### src/rtl/fpu_f64_issue_ctrl.sv
// Purpose: issue stage for the FLOAT64 ALU units; latches one op, drives the shared unit interface, captures the result.
// Latency: a unit that is ready at once gives res_valid two cycles after the request cycle; at most TIMEOUT BUSY cycles.
// Backpressure: req_ready only in IDLE without clean; the result is held in RESP until res_ready.
//
// Ports:
//   clk, rst (async active-low), clean (sync flush, forwarded as unit_clean)
//   req_*   : request handshake + target unit, funcSelect, operands
//   unit_*  : shared ALU interface out (start/sel/func/numA/numB/clean), per-unit numC/ready/err in
//   res_*   : result handshake + data, error and timeout flags
//   busy    : controller is not IDLE
module fpu_f64_issue_ctrl #(
    parameter int NUM_UNITS = 4,
    parameter int UNIT_W    = 2,
    parameter int TIMEOUT   = 64,
    parameter int CNT_W     = 7
) (
    input  logic                      clk,
    input  logic                      rst,
    input  logic                      clean,
    input  logic                      req_valid,
    output logic                      req_ready,
    input  logic [UNIT_W-1:0]         req_unit,
    input  logic [1:0]                req_func,
    input  logic [63:0]               req_numA,
    input  logic [63:0]               req_numB,
    output logic                      unit_start,
    output logic [UNIT_W-1:0]         unit_sel,
    output logic [1:0]                unit_func,
    output logic [63:0]               unit_numA,
    output logic [63:0]               unit_numB,
    output logic                      unit_clean,
    input  logic [NUM_UNITS*64-1:0]   unit_numC,
    input  logic [NUM_UNITS-1:0]      unit_ready,
    input  logic [NUM_UNITS-1:0]      unit_err,
    output logic                      res_valid,
    input  logic                      res_ready,
    output logic [63:0]               res_data,
    output logic                      res_error,
    output logic                      res_timeout,
    output logic                      busy
);

    typedef enum logic [1:0] {
        IDLE = 2'd0,
        BUSY = 2'd1,
        RESP = 2'd2
    } state_t;

    localparam logic [CNT_W-1:0] CNT_LAST = CNT_W'(TIMEOUT - 1);

    state_t             state;
    logic [CNT_W-1:0]   cnt;

    // Selected-unit view. A select index with no attached unit leaves
    // selValid low, so nothing is ever indexed out of range.
    logic               selValid;
    logic               selReady;
    logic               selErr;
    logic [63:0]        selData;

    always_comb begin
        selValid = 1'b0;
        selReady = 1'b0;
        selErr   = 1'b0;
        selData  = '0;
        for (int k = 0; k < NUM_UNITS; k++) begin
            if (unit_sel == UNIT_W'(k)) begin
                selValid = 1'b1;
                selReady = unit_ready[k];
                selErr   = unit_err[k];
                selData  = unit_numC[k*64 +: 64];
            end
        end
    end

    assign req_ready  = (state == IDLE) && !clean;
    assign busy       = (state != IDLE);
    assign unit_clean = clean;

    always_ff @(posedge clk or negedge rst) begin
        if (!rst) begin
            state       <= IDLE;
            cnt         <= '0;
            unit_start  <= 1'b0;
            unit_sel    <= '0;
            unit_func   <= '0;
            unit_numA   <= '0;
            unit_numB   <= '0;
            res_valid   <= 1'b0;
            res_data    <= '0;
            res_error   <= 1'b0;
            res_timeout <= 1'b0;
        end else if (clean) begin
            // Flush drops both the in-flight op and any pending result.
            state      <= IDLE;
            cnt        <= '0;
            unit_start <= 1'b0;
            res_valid  <= 1'b0;
        end else begin
            case (state)
                IDLE: begin
                    if (req_valid) begin
                        unit_sel   <= req_unit;
                        unit_func  <= req_func;
                        unit_numA  <= req_numA;
                        unit_numB  <= req_numB;
                        cnt        <= '0;
                        unit_start <= 1'b1;
                        state      <= BUSY;
                    end
                end
                BUSY: begin
                    if (!selValid) begin
                        // No such unit: fail immediately instead of waiting for a timeout.
                        res_data    <= '0;
                        res_error   <= 1'b1;
                        res_timeout <= 1'b0;
                        res_valid   <= 1'b1;
                        unit_start  <= 1'b0;
                        state       <= RESP;
                    end else if (selReady) begin
                        res_data    <= selData;
                        res_error   <= selErr;
                        res_timeout <= 1'b0;
                        res_valid   <= 1'b1;
                        unit_start  <= 1'b0;
                        state       <= RESP;
                    end else if (cnt == CNT_LAST) begin
                        res_data    <= '0;
                        res_error   <= 1'b1;
                        res_timeout <= 1'b1;
                        res_valid   <= 1'b1;
                        unit_start  <= 1'b0;
                        state       <= RESP;
                    end else begin
                        cnt <= cnt + 1'b1;
                    end
                end
                RESP: begin
                    if (res_ready) begin
                        res_valid <= 1'b0;
                        state     <= IDLE;
                    end
                end
                default: begin
                    state      <= IDLE;
                    unit_start <= 1'b0;
                    res_valid  <= 1'b0;
                end
            endcase
        end
    end

endmodule
### config.mk
export PLATFORM = ihp-sg13g2
export DESIGN_NAME = fpu_f64_issue_ctrl
export DESIGN_NICKNAME = d
export VERILOG_FILES = /design/src/rtl/fpu_f64_issue_ctrl.sv
export SDC_FILE = /design/constraint.sdc
export NUM_CORES = 1
export LEC_CHECK = 0
export BUFFER_PORTS_ARGS = -buffer_cell sg13g2_buf_2
export CORE_AREA = 18 18 189 320
export DETAILED_ROUTE_END_ITERATION = 8
export DIE_AREA = 0 0 207 338
export GPL_ROUTABILITY_DRIVEN = 0
export HOLD_SLACK_MARGIN = 0.05
export PLACE_DENSITY_LB_ADDON = 0.1
export SLEW_MARGIN = 40
export SYNTH_ARGS = -nofsm -noshare
export SYNTH_HDL_FRONTEND = slang
export SYNTH_SLANG_ARGS = --single-unit
### constraint.sdc
create_clock -name clk -period 1.2 [get_ports clk]
set_input_delay 0 -clock clk [delete_from_list [all_inputs] [get_ports clk]]
set_output_delay 0 -clock clk [all_outputs]
set_load 0.03 [all_outputs]
Yosys cells after proc, flatten, opt, wreduce, memory -nomap -nowiden
Cells that the tools add are included.
{"block": "totals", "regBits": 209, "output_inout_bits": 203}
{"block": "op_classes", "bitwise_logic": 1, "n_addsub": 1, "muxes": 48, "n_eq_ne": 15, "n_reduce_logical": 12}
{"cell": "64-bit two-way mux", "n": 7}
{"cell": "7-bit two-way mux", "n": 5}
{"cell": "1-bit two-way mux", "n": 26}
{"cell": "3-bit inequality test, second input constant", "n": 5}
{"cell": "3-bit AND reduction", "n": 5}
{"cell": "7-bit one-hot mux with 2 select lines", "n": 1}
{"cell": "2-bit two-way mux", "n": 6}
{"cell": "7-bit by 1-bit adder with 7-bit output, second input constant", "n": 1}
{"cell": "7-bit by 6-bit equality test with 1-bit output, second input constant", "n": 1}
{"cell": "2-bit equality test, second input constant", "n": 3}
{"cell": "1-bit one-hot mux with 3 select lines", "n": 2}
{"cell": "2-bit one-hot mux with 3 select lines", "n": 1}
{"cell": "5-bit inequality test, second input constant", "n": 1}
{"cell": "5-bit AND reduction", "n": 1}
{"cell": "2-bit by 1-bit equality test with 1-bit output, second input constant", "n": 2}
{"cell": "2-bit logical NOT", "n": 2}
{"cell": "2-bit inequality test, second input constant", "n": 2}
{"cell": "3-bit by 1-bit inequality test with 1-bit output, second input constant", "n": 1}
{"cell": "3-bit nonzero test", "n": 1}
{"cell": "2-bit nonzero test", "n": 1}
{"cell": "1-bit logical AND", "n": 1}
{"cell": "1-bit logical NOT", "n": 1}
{"cell": "1-bit NOT", "n": 1}

Depth between registers and ports, before layout
Gate-level depths: netlist (run 1).
{"block": "logic_depth", "ltp_word": 9, "ltp_mapped": 9, "ltp_nobuf": 5}

Worst setup path after synthesis (run 1)
No wires, ideal clock.
{"block": "synth_timing", "path_type": "reg2reg", "from": "reg unit_sel[0]", "to": "reg cnt[5]", "setup_slack_ns": -0.058, "stages_incl_launch_ff": 9, "t_arrival_ns": 1.130, "required_time_ns": 1.072, "synth_period_minus_slack_ns": 1.258, "n_path_buf": 3, "cell_sequence": "dfrbpq_1 -> buf_8 -> mux4_1 -> nand3_1 -> nand3_1 -> buf_4 -> or2_1 -> buf_8 -> o21ai_1"}
{"block": "synth_via", "elab_chain_cells": 7, "elab_cells_between_ends": 15, "classes_between": "5 x eq/ne; 8 x mux; 2 x reduce/logical"}
{"element": "from (decl)", "line_no": "27", "source": "output logic [UNIT_W-1:0] unit_sel,"}
{"element": "from (signal assigned)", "line_no": "103", "source": "unit_sel <= req_unit;"}
{"element": "2-bit logical NOT", "line_no": "67", "source": "if (unit_sel == UNIT_W'(k)) begin"}
{"element": "1-bit two-way mux (4 in a row)", "line_no": "67"}
{"element": "3-bit inequality test (no line)"}
{"element": "5-bit AND reduction (no line) *"}
{"element": "to (signal assigned)", "line_no": "136", "source": "cnt <= cnt + 1'b1;"}
{"element": "to (decl)", "line_no": "52", "source": "logic [CNT_W-1:0] cnt;"}
Every way passes the cells marked *; elsewhere a longest branch is shown, timed or not.
A chain may end at the register's enable or synchronous reset.

Final worst setup path (run 1)
{"block": "layout_timing", "from": "reg unit_sel[0]", "to": "reg res_data[7]"}
{"block": "layout_via", "elab_chain_cells": 7, "elab_cells_between_ends": 20, "classes_between": "4 x eq/ne; 14 x mux; 2 x reduce/logical"}
{"element": "2-bit logical NOT", "line_no": "67"}
{"element": "1-bit two-way mux / 64-bit two-way mux (equally long branches) (4 in a row)", "line_no": "67"}
{"element": "3-bit by 1-bit inequality test with 1-bit output (no line) / 64-bit two-way mux (equally long branches)"}
{"element": "3-bit AND reduction (no line) / 64-bit two-way mux (equally long branches)"}
{"element": "to (signal assigned)", "line_no": "122", "source": "res_data <= selData;"}
{"element": "to (decl)", "line_no": "37", "source": "output logic [63:0] res_data,"}
Several ways; a longest one is shown, not always the timed one.

==> results of run 1 <==
cell usage after synthesis, drive strengths merged:
cell type  instances  area (µm²)
a21o               1        12.7
a21oi              6        54.4
a22oi              1        10.8
and2               2        18.1
buf               53         608
dfrbpq           209       10200
inv               71         388
mux2             132        2400
mux4              66        2510
nand2             71         519
nand2b             2        18.1
nand3              4        36.3
nand3b             4        50.8
nand4              1        10.9
nor2               9        72.6
nor2b              1        9.07
nor3               1        9.07
nor4               1        10.9
o21ai             75         680
or2                3        27.2
or4                1        14.5
through the flow:
step	utilization, %	instances	instance area [µm²]
after floorplan	-	714	17700
after global placement	47.0	1391	23900
after detailed placement	47.0	1393	23900
after CTS	54.3	1562	27700
after global routing	54.8	1569	27900
final	54.8	1569	27900
layout make-up:
cell class / count / share of cell area (%)
clock inverters: 1 / 0.0195
clock buffers: 34 / 5.54
flip-flops and latches: 209 / 36.8
multi-input cells: 381 / 23.2
repair buffers: 873 / 33.0
inverters: 71 / 1.39
routing by layer:
metal	up-vias	wire length, µm
Metal2	4064	24800
Metal3	67	31500
Metal4	0	378
Metal1	4483	-
Metal5	-	0
cells by family (layout without fill, tap and decap cells):
group	count (synthesis)	after routing
and+or+nand+nor	100	100
DFF	209	209
AOI/OAI and AO/OA	83	83
muxes	198	198
buffers and inverters	124	979
critical path, cell delays in order (launching register included):
cell and delay (ps):
dfrbpq_2 190, mux4_1 270, buf_2 120, and2_2 130, buf_4 130, buf_8 90
nand2_1 60, o21ai_1 40
state kept, by name, indices dropped and copies added, names as in the netlist:
register,count
unit_func,2
unit_numA,64
unit_sel,2
state,2
res_valid,1
res_error,1
unit_numB,64
unit_start,1
cnt,7
res_timeout,1
res_data,64
final timing paths:
kind                                 endpoint  slack [ps]  cells past startpoint
worst max-delay path              res_data[7]          50                      7
worst min-delay path             res_data[20]         100                      4
worst max register to register    res_data[7]          50                      7
worst min register to register         cnt[6]         270                      1
max in group asynchronous        res_data[58]         640                      4
min in group asynchronous       unit_numA[21]         120                      2
what timing repair did:
item,CTS,global route
hold buffers,133,0
endpoints found under the setup margin,12,103
pin swaps,0,5
hold endpoints to repair,134,0
setup buffers,1,7
gates resized for setup,2,24
gates cloned,0,0
power groups by stage:
stage	Combinational, mW	Sequential (mW)	Clock (mW)
6_report	9.33	13.4	6.19
5_1_grt	9.86	13.6	6.50
4_1_cts	9.32	13.4	6.29
3_5_place_dp	9.01	13.4	0
3_3_place_gp	9.02	13.4	0
2_1_floorplan	3.32	15.5	0
==> reports/metrics.yaml, run 1 <==
crit_start: "unit_sel[0]"
wl_per_cell_um: 36.2
use_metal2_pct: 21.0
power_frac_comb_pct: 32.3
irDropWorstVdd_v: 0.0113
synth_comb_area_leader: "multiplexers"
die_x_um: 207
grt_pass1_wl_um: 79400
hold_path_class: "in2reg"
cts_tree: "built"
nets: 1969
die-area_um2: 70000
core-area_um2: 50900
synth_warnings: 1
tns_ps: 0
hpwl_um: 45500
ff_latch_area_um2: 10200
power_leakage_nw: 1720
netlist_area_um2: 17700
worstPathRequired_ps: 1320
h-tree-depth: 2
drv_fanout: 0
drtIter0Drc: 325
power_switching_mw: 7.83
cts_sinks: 209
drc_errors: 0
yosys_register_bits: 209
fp.dieH_um: 338
clockBufferDepth: 3
min_period_ps: 1150
antenna_found_initial: 0
viasPerCell: 5.49
firstDrtPassIters: 4
critPathMaxFanout: 8
synthXorXnorAreaFrac_pct: 0
grt.busiest_layer: "Metal2"
rsz0062_at_grt: "true"
clkPwrFrac_pct: 21.4
numPortBuffers: 603
multi_input_area_um2: 6480
placementRows: 79
dp_slack_ps: -77.9
synth_nets: 1115
report.final.hold_viol_count: 0
period_share_pct: 96.1
avgSynthCellArea_um2: 24.8
area_delta_synth_final_pct: 57.4
wl_um: 56800
power.share.sequential_pct: 46.3
maxSlewViolCount: 0
drv_cap: 0
critPathLaunchType: "flop"
r2r_start: "unit_sel[0]"
hold_start: "unit_numC[84]"
metal3_usage_pct: 20.0
ys_types: 27
gr-total-overflow: 0
track_usage_pct: 10.3
setup_violations: 0
finalClockSkew_ps: 7.60
final_cell_mix: "631 x buf_2, 208 x dfrbpq_1, 133 x dlygate4sd3_1"
setup_slack_ps: 46.7
worst_pin_slew_ps: 279
tapCellCount: 0
antenna_left: 0
max_clock_freq_mhz: 867
initial_core_util_pct: 34.8
cts_buffers: 32
cp-end-kind: "flop"
synthMuxAreaShare_pct: 27.7
swShare_pct: 27.1
ctsRootBufferMaster: "buf_16"
ios: 604
fillers: 2596
critPathArrivalTime_ps: 1270
fin_total_pwr_mw: 28.9
yosys.area_share.simple_pct: 4.50
clk_pin_slew_ps: 30
seq_area_frac_synth_pct: 57.8
maxSlewHeadroom_pct: 88.9
num_antenna_cells: 0
grt_pass1_vias: 9917
clk_latency_ps: 250
drive_above_1_share_pct: 45.4
outcome: "completed"
p_int_mw: 21.1
grt_use_metal4_pct: 0.151
grt_max_degree: 9
vias: 8614
synth_compound_area_share_pct: 4.28
postSynthCellCount: 714
worstSetupPathType: "reg2reg"
mostFrequentLayoutCell: "buf_2"
whs_ps: 96.6
power_density_nw_per_um2: 1040
(Power assumes the default switching activity.)
==> run 2: changes to the inputs <==
- CORE_AREA: 18 18 189 320 -> 18 18 175 294
- DIE_AREA: 0 0 207 338 -> 0 0 193 312
==> run 2 against run 1 <==
  * Via count increased by 12%
  * First-iteration DRC count grew 66%
  * Combinational power rose by 3.1%
  * Register-to-register slack better by 30 ps
  * Sequential share of layout area decreased by 2.3 points
  * Core utilization up 15 points
  * Global-route usage up 2.7 points
  * Cell count increased by 8.7%
  * Clock skew barely moved
  * Maximum frequency is 2.4% higher
  * Die area fell by 14%
  * Critical path depth down 1
  * Largest cell class is now non-clock buffers
  * Largest power group unchanged
==> reports/metrics.yaml, run 2 (same netlist as run 1, synthesis figures left out) <==
outcome: "completed"
antenna_found_initial: 0
tns_ps: 0
worstSetupPathType: "reg2reg"
wl_per_cell_um: 36.3
path_depth: 6
p_int_mw: 20.9
rsz0062_at_grt: "true"
crit_end: "res_data[24]"
cpMaxStageDelayCell: "mux4_1"
worstPathRequired_ps: 1380
grt_pass1_wl_um: 86900
die-area_um2: 60200
path_buf_inv: 3
setup_violations: 0
power_frac_comb_pct: 33.4
maxSlewHeadroom_pct: 90.2
clk_pin_slew_ps: 30
dp.cells: 1403
area_delta_synth_final_pct: 67.9
firstDrtPassIters: 4
grt_max_degree: 9
slowest_delay_ps: 260
r2r_start: "unit_sel[0]"
final_cell_mix: "638 x buf_2, 263 x dlygate4sd3_1, 207 x dfrbpq_1"
fp.dieH_um: 312
tapCellCount: 0
track_usage_pct: 13.0
drc_errors: 0
cts_buffers: 32
clk_latency_ps: 300
worst_pin_slew_ps: 246
ios: 604
hpwl_um: 44200
cp_top_family: "buffers and inverters"
cp-end-kind: "flop"
num_antenna_cells: 0
ff2ff_setup_slack_ps: 70
period_share_pct: 93.9
clkPwrFrac_pct: 20.1
cts_tree: "built"
swShare_pct: 27.4
irDropWorstVdd_v: 0.0187
viasPerCell: 5.67
core-area_um2: 42600
die_x_um: 193
hold_path_class: "in2async"
gr-total-overflow: 0
mostFrequentLayoutCell: "buf_2"
clockBufferDepth: 3
drive_above_1_share_pct: 41.4
power_leakage_nw: 1140
drtIter0Drc: 541
numPortBuffers: 603
critPathMaxFanout: 8
vias: 9677
nets: 2106
reg.largest.list: "res_data (64), unit_numA (64), unit_numB (64)"
initial_core_util_pct: 41.6
finalClockSkew_ps: 7.80
power_density_nw_per_um2: 970
power_switching_mw: 7.88
drv_cap: 0
r2r_cells: 6
critPathLaunchType: "flop"
report.final.hold_viol_count: 0
placementRows: 72
reg2reg_to: "res_data[24]"
cts_sinks: 209
critPathArrivalTime_ps: 1300
maxSlewViolCount: 0
min_period_ps: 1130
ctsRootBufferMaster: "buf_8"
wl_um: 62000
fin_cells: 1706
crit_start: "unit_sel[0]"
max_clock_freq_mhz: 888
path_cells: "buf_2, buf_1, buf_4, mux4_1, nand2_1, o21ai_1"
power.share.sequential_pct: 46.5
utilization_pct: 69.8
h-tree-depth: 2
antenna_left: 0
drv_fanout: 0
grt_pass1_vias: 10407
run 2: cell types whose count changed in the layout (fill, tap and decap cells not counted), sizes merged:
cell,change
dlygate4sd3,+130
buf,+7
run 2: worst min path at each step:
stage                     cells after the start  slack, ps            from             to
after floorplan                               0        100             rst         cnt[0]
after global placement                        2        190    req_numA[46]  unit_numA[46]
after detailed placement                      2        190    req_numA[46]  unit_numA[46]
after CTS                                     4         50  unit_numC[101]   res_data[37]
after global routing                          4         50   unit_numC[85]   res_data[21]
final                                         2         70             rst   res_data[60]
run 2: final cells by class:
type	instances	area, µm²
inverters	71	388
clock inverters	1	5.44
repair buffers	1010	11200
flip-flops and latches	209	10200
multi-input cells	381	6470
fillers	1721	12900
clock buffers	34	1430
run 2: through the flow:
step / setup slack (ps) / power (mW) / hold WS, ps / cell area (µm²)
floorplan: -16.0 / 18.8 / 97.0 / 17700
global placement: 62.9 / 22.3 / 191 / 23900
detailed placement: 40.9 / 22.3 / 194 / 23900
CTS: 27.3 / 28.7 / 50.0 / 29500
global route: -32.0 / 29.8 / 50.8 / 29700
finish: 73.7 / 28.8 / 65.0 / 29700
run 2: worst register-to-register path: stages, from the launching register on:
cell and delay, ps:
dfrbpq_2 190, buf_2 120, buf_1 170, buf_4 180
mux4_1 260, nand2_1 50, o21ai_1 40
run 2: power groups by stage:
stage	combinational, mW	clock, mW	sequential [mW]
finish	9.62	5.79	13.4
global placement	8.90	0	13.4
global route	10.1	6.10	13.6
detailed placement	8.91	0	13.4
CTS	9.44	5.84	13.4
floorplan	3.32	0	15.5
run 2: what timing repair did:
item | in CTS | in global routing
gates resized for setup | 0 | 22
setup endpoints to repair | 0 | 93
hold buffers | 257 | 6
endpoints found under the hold margin | 180 | 5
setup buffers | 0 | 5
run 2: per-layer routing:
metal	global-route usage (%)	up-vias	wire, µm	part of all wire [%]
Metal3	22.2	286	30300	49
Metal5	0	-	9	0.015
Metal2	30.1	4644	29900	48
Metal4	0.417	4	1760	2.8
Metal1	-	4743	-	-
==> run 3: changes to the inputs <==
- CORE_AREA: 18 18 175 294 -> 18 18 179 301
- DIE_AREA: 0 0 193 312 -> 0 0 197 319
- GPL_ROUTABILITY_DRIVEN: 0 -> unset
- PLACE_DENSITY: unset -> 0.75
- PLACE_DENSITY_LB_ADDON: 0.1 -> unset
==> run 3 against run 2 <==
  * Combinational power barely moved
  * Setup slack got worse by 14 ps
  * Final area fell by 5.1%
  * Hold slack improved by 28 ps
  * Power rose by 1.9%
  * Sequential power barely moved
  * Count of clock-buffer cells in the layout did not move
  * Non-clock buffer count fell by 130
  * Clock power rose by 7.8%
==> reports/metrics.yaml, run 3 (same netlist as run 1, synthesis figures left out) <==
wl_um: 60600
period_share_pct: 95.0
ios: 604
die-area_um2: 62800
drive_above_1_share_pct: 46.3
tns_ps: 0
placementRows: 74
path_cells: "nand4_1, or4_1, nand2_2, buf_8, buf_8, buf_4, o21ai_1"
numPortBuffers: 603
path_buf_inv: 3
clk_pin_slew_ps: 30
final_cell_mix: "631 x buf_2, 208 x dfrbpq_1, 135 x dlygate4sd3_1"
hold_path_class: "in2reg"
setup_slack_ps: 59.7
outcome: "completed"
antenna_left: 0
num_antenna_cells: 0
mostFrequentLayoutCell: "buf_2"
maxSlewViolCount: 0
viasPerCell: 5.78
drv_fanout: 0
drc_errors: 0
power_leakage_nw: 1350
core-area_um2: 44800
clk_latency_ps: 250
cp-end-kind: "flop"
clockBufferDepth: 3
utilization_pct: 62.9
drtIter0Drc: 509
hpwl_um: 45900
power_density_nw_per_um2: 1040
wl_per_cell_um: 38.4
track_usage_pct: 12.3
nets: 1976
max_clock_freq_mhz: 877
critPathArrivalTime_ps: 1260
cp_top_family: "simple AND/OR/NAND/NOR gates"
fin_total_pwr_mw: 29.4
maxSlewHeadroom_pct: 87.9
area_delta_synth_final_pct: 59.3
initial_core_util_pct: 39.5
grt_max_degree: 9
die_x_um: 197
cpMaxStageDelayCell: "or4_1"
setup_violations: 0
antenna_found_initial: 0
grt_pass1_wl_um: 84500
cts_tree: "built"
irDropWorstVdd_v: 0.0123
fp.dieH_um: 319
vias: 9114
ctsRootBufferMaster: "buf_16"
firstDrtPassIters: 4
slowest_delay_ps: 250
cts_sinks: 209
finalClockSkew_ps: 10.2
h-tree-depth: 2
worstSetupPathType: "reg2reg"
grt_pass1_vias: 9705
crit_top_cell: "buf_8"
min_period_ps: 1140
worst_pin_slew_ps: 303
rsz0062_at_grt: "true"
tapCellCount: 0
report.final.hold_viol_count: 0
critPathLaunchType: "flop"
worstPathRequired_ps: 1320
dp_slack_ps: -45.1
reg.largest.list: "res_data (64), unit_numA (64), unit_numB (64)"
gr-total-overflow: 0
cts_buffers: 32
gp_congestion: 0.703
critPathMaxFanout: 8
drv_cap: 0
## run 3: worst paths after layout
path | startpoint | end | slack [ps] | cells after the start
setup / recovery | cnt[3] | res_data[48] | 60 | 7
hold / removal | unit_numC[67] | res_data[3] | 90 | 4
setup reg to reg | cnt[3] | res_data[48] | 60 | 7
hold reg to reg | cnt[6] | cnt[6] | 270 | 1
max in group asynchronous | rst | unit_numA[10] | 110 | 6
min in group asynchronous | rst | unit_numA[15] | 440 | 2
## run 3: area by class of cell
class | instances | area (µm²)
Clock buffer | 34 | 1540
Multi-Input combinational cell | 381 | 6480
Timing Repair Buffer | 880 | 9540
Sequential cell | 209 | 10200
Clock inverter | 1 | 5.44
Inverter | 71 | 388
Fill cell | 2016 | 16700
## run 3: per-layer routing
metal | vias to the layer above | global-route usage, % | wire (µm)
Metal2 | 4386 | 28.9 | 29400
Metal3 | 235 | 20.3 | 29100
Metal1 | 4489 | - | -
Metal4 | 4 | 1.05 | 2050
Metal5 | - | 0 | 6
## run 3: tightest hold or removal path, stage by stage
cell and delay, ps:
buf_2 60, mux4_1 170, nand2_1 40, o21ai_1 40
## run 3: report_power, final
part,internal [mW],total [mW],switching (mW)
sequential,12.6,13.5,0.913
combinational,4.54,9.64,5.10
clock,4.12,6.24,2.12
## run 3: per-stage QoR
| step | area (µm²) | hold slack [ps] | cells |
|---|---|---|---|
| 4_1_cts | 28200 | 58.4 | 1574 |
| 3_3_place_gp | 24400 | 185 | 1401 |
| 2_1_floorplan | 17700 | 97.0 | 714 |
| 6_report | 28200 | 93.0 | 1576 |
| 3_5_place_dp | 24400 | 185 | 1404 |
| 5_1_grt | 28200 | 66.4 | 1576 |
## run 3: what timing repair did
item,in CTS,in global routing
pin swaps,0,2
endpoints found under the hold margin,138,0
setup buffers,0,2
setup endpoints to repair,4,38
hold buffers,135,0
resized for setup,3,5
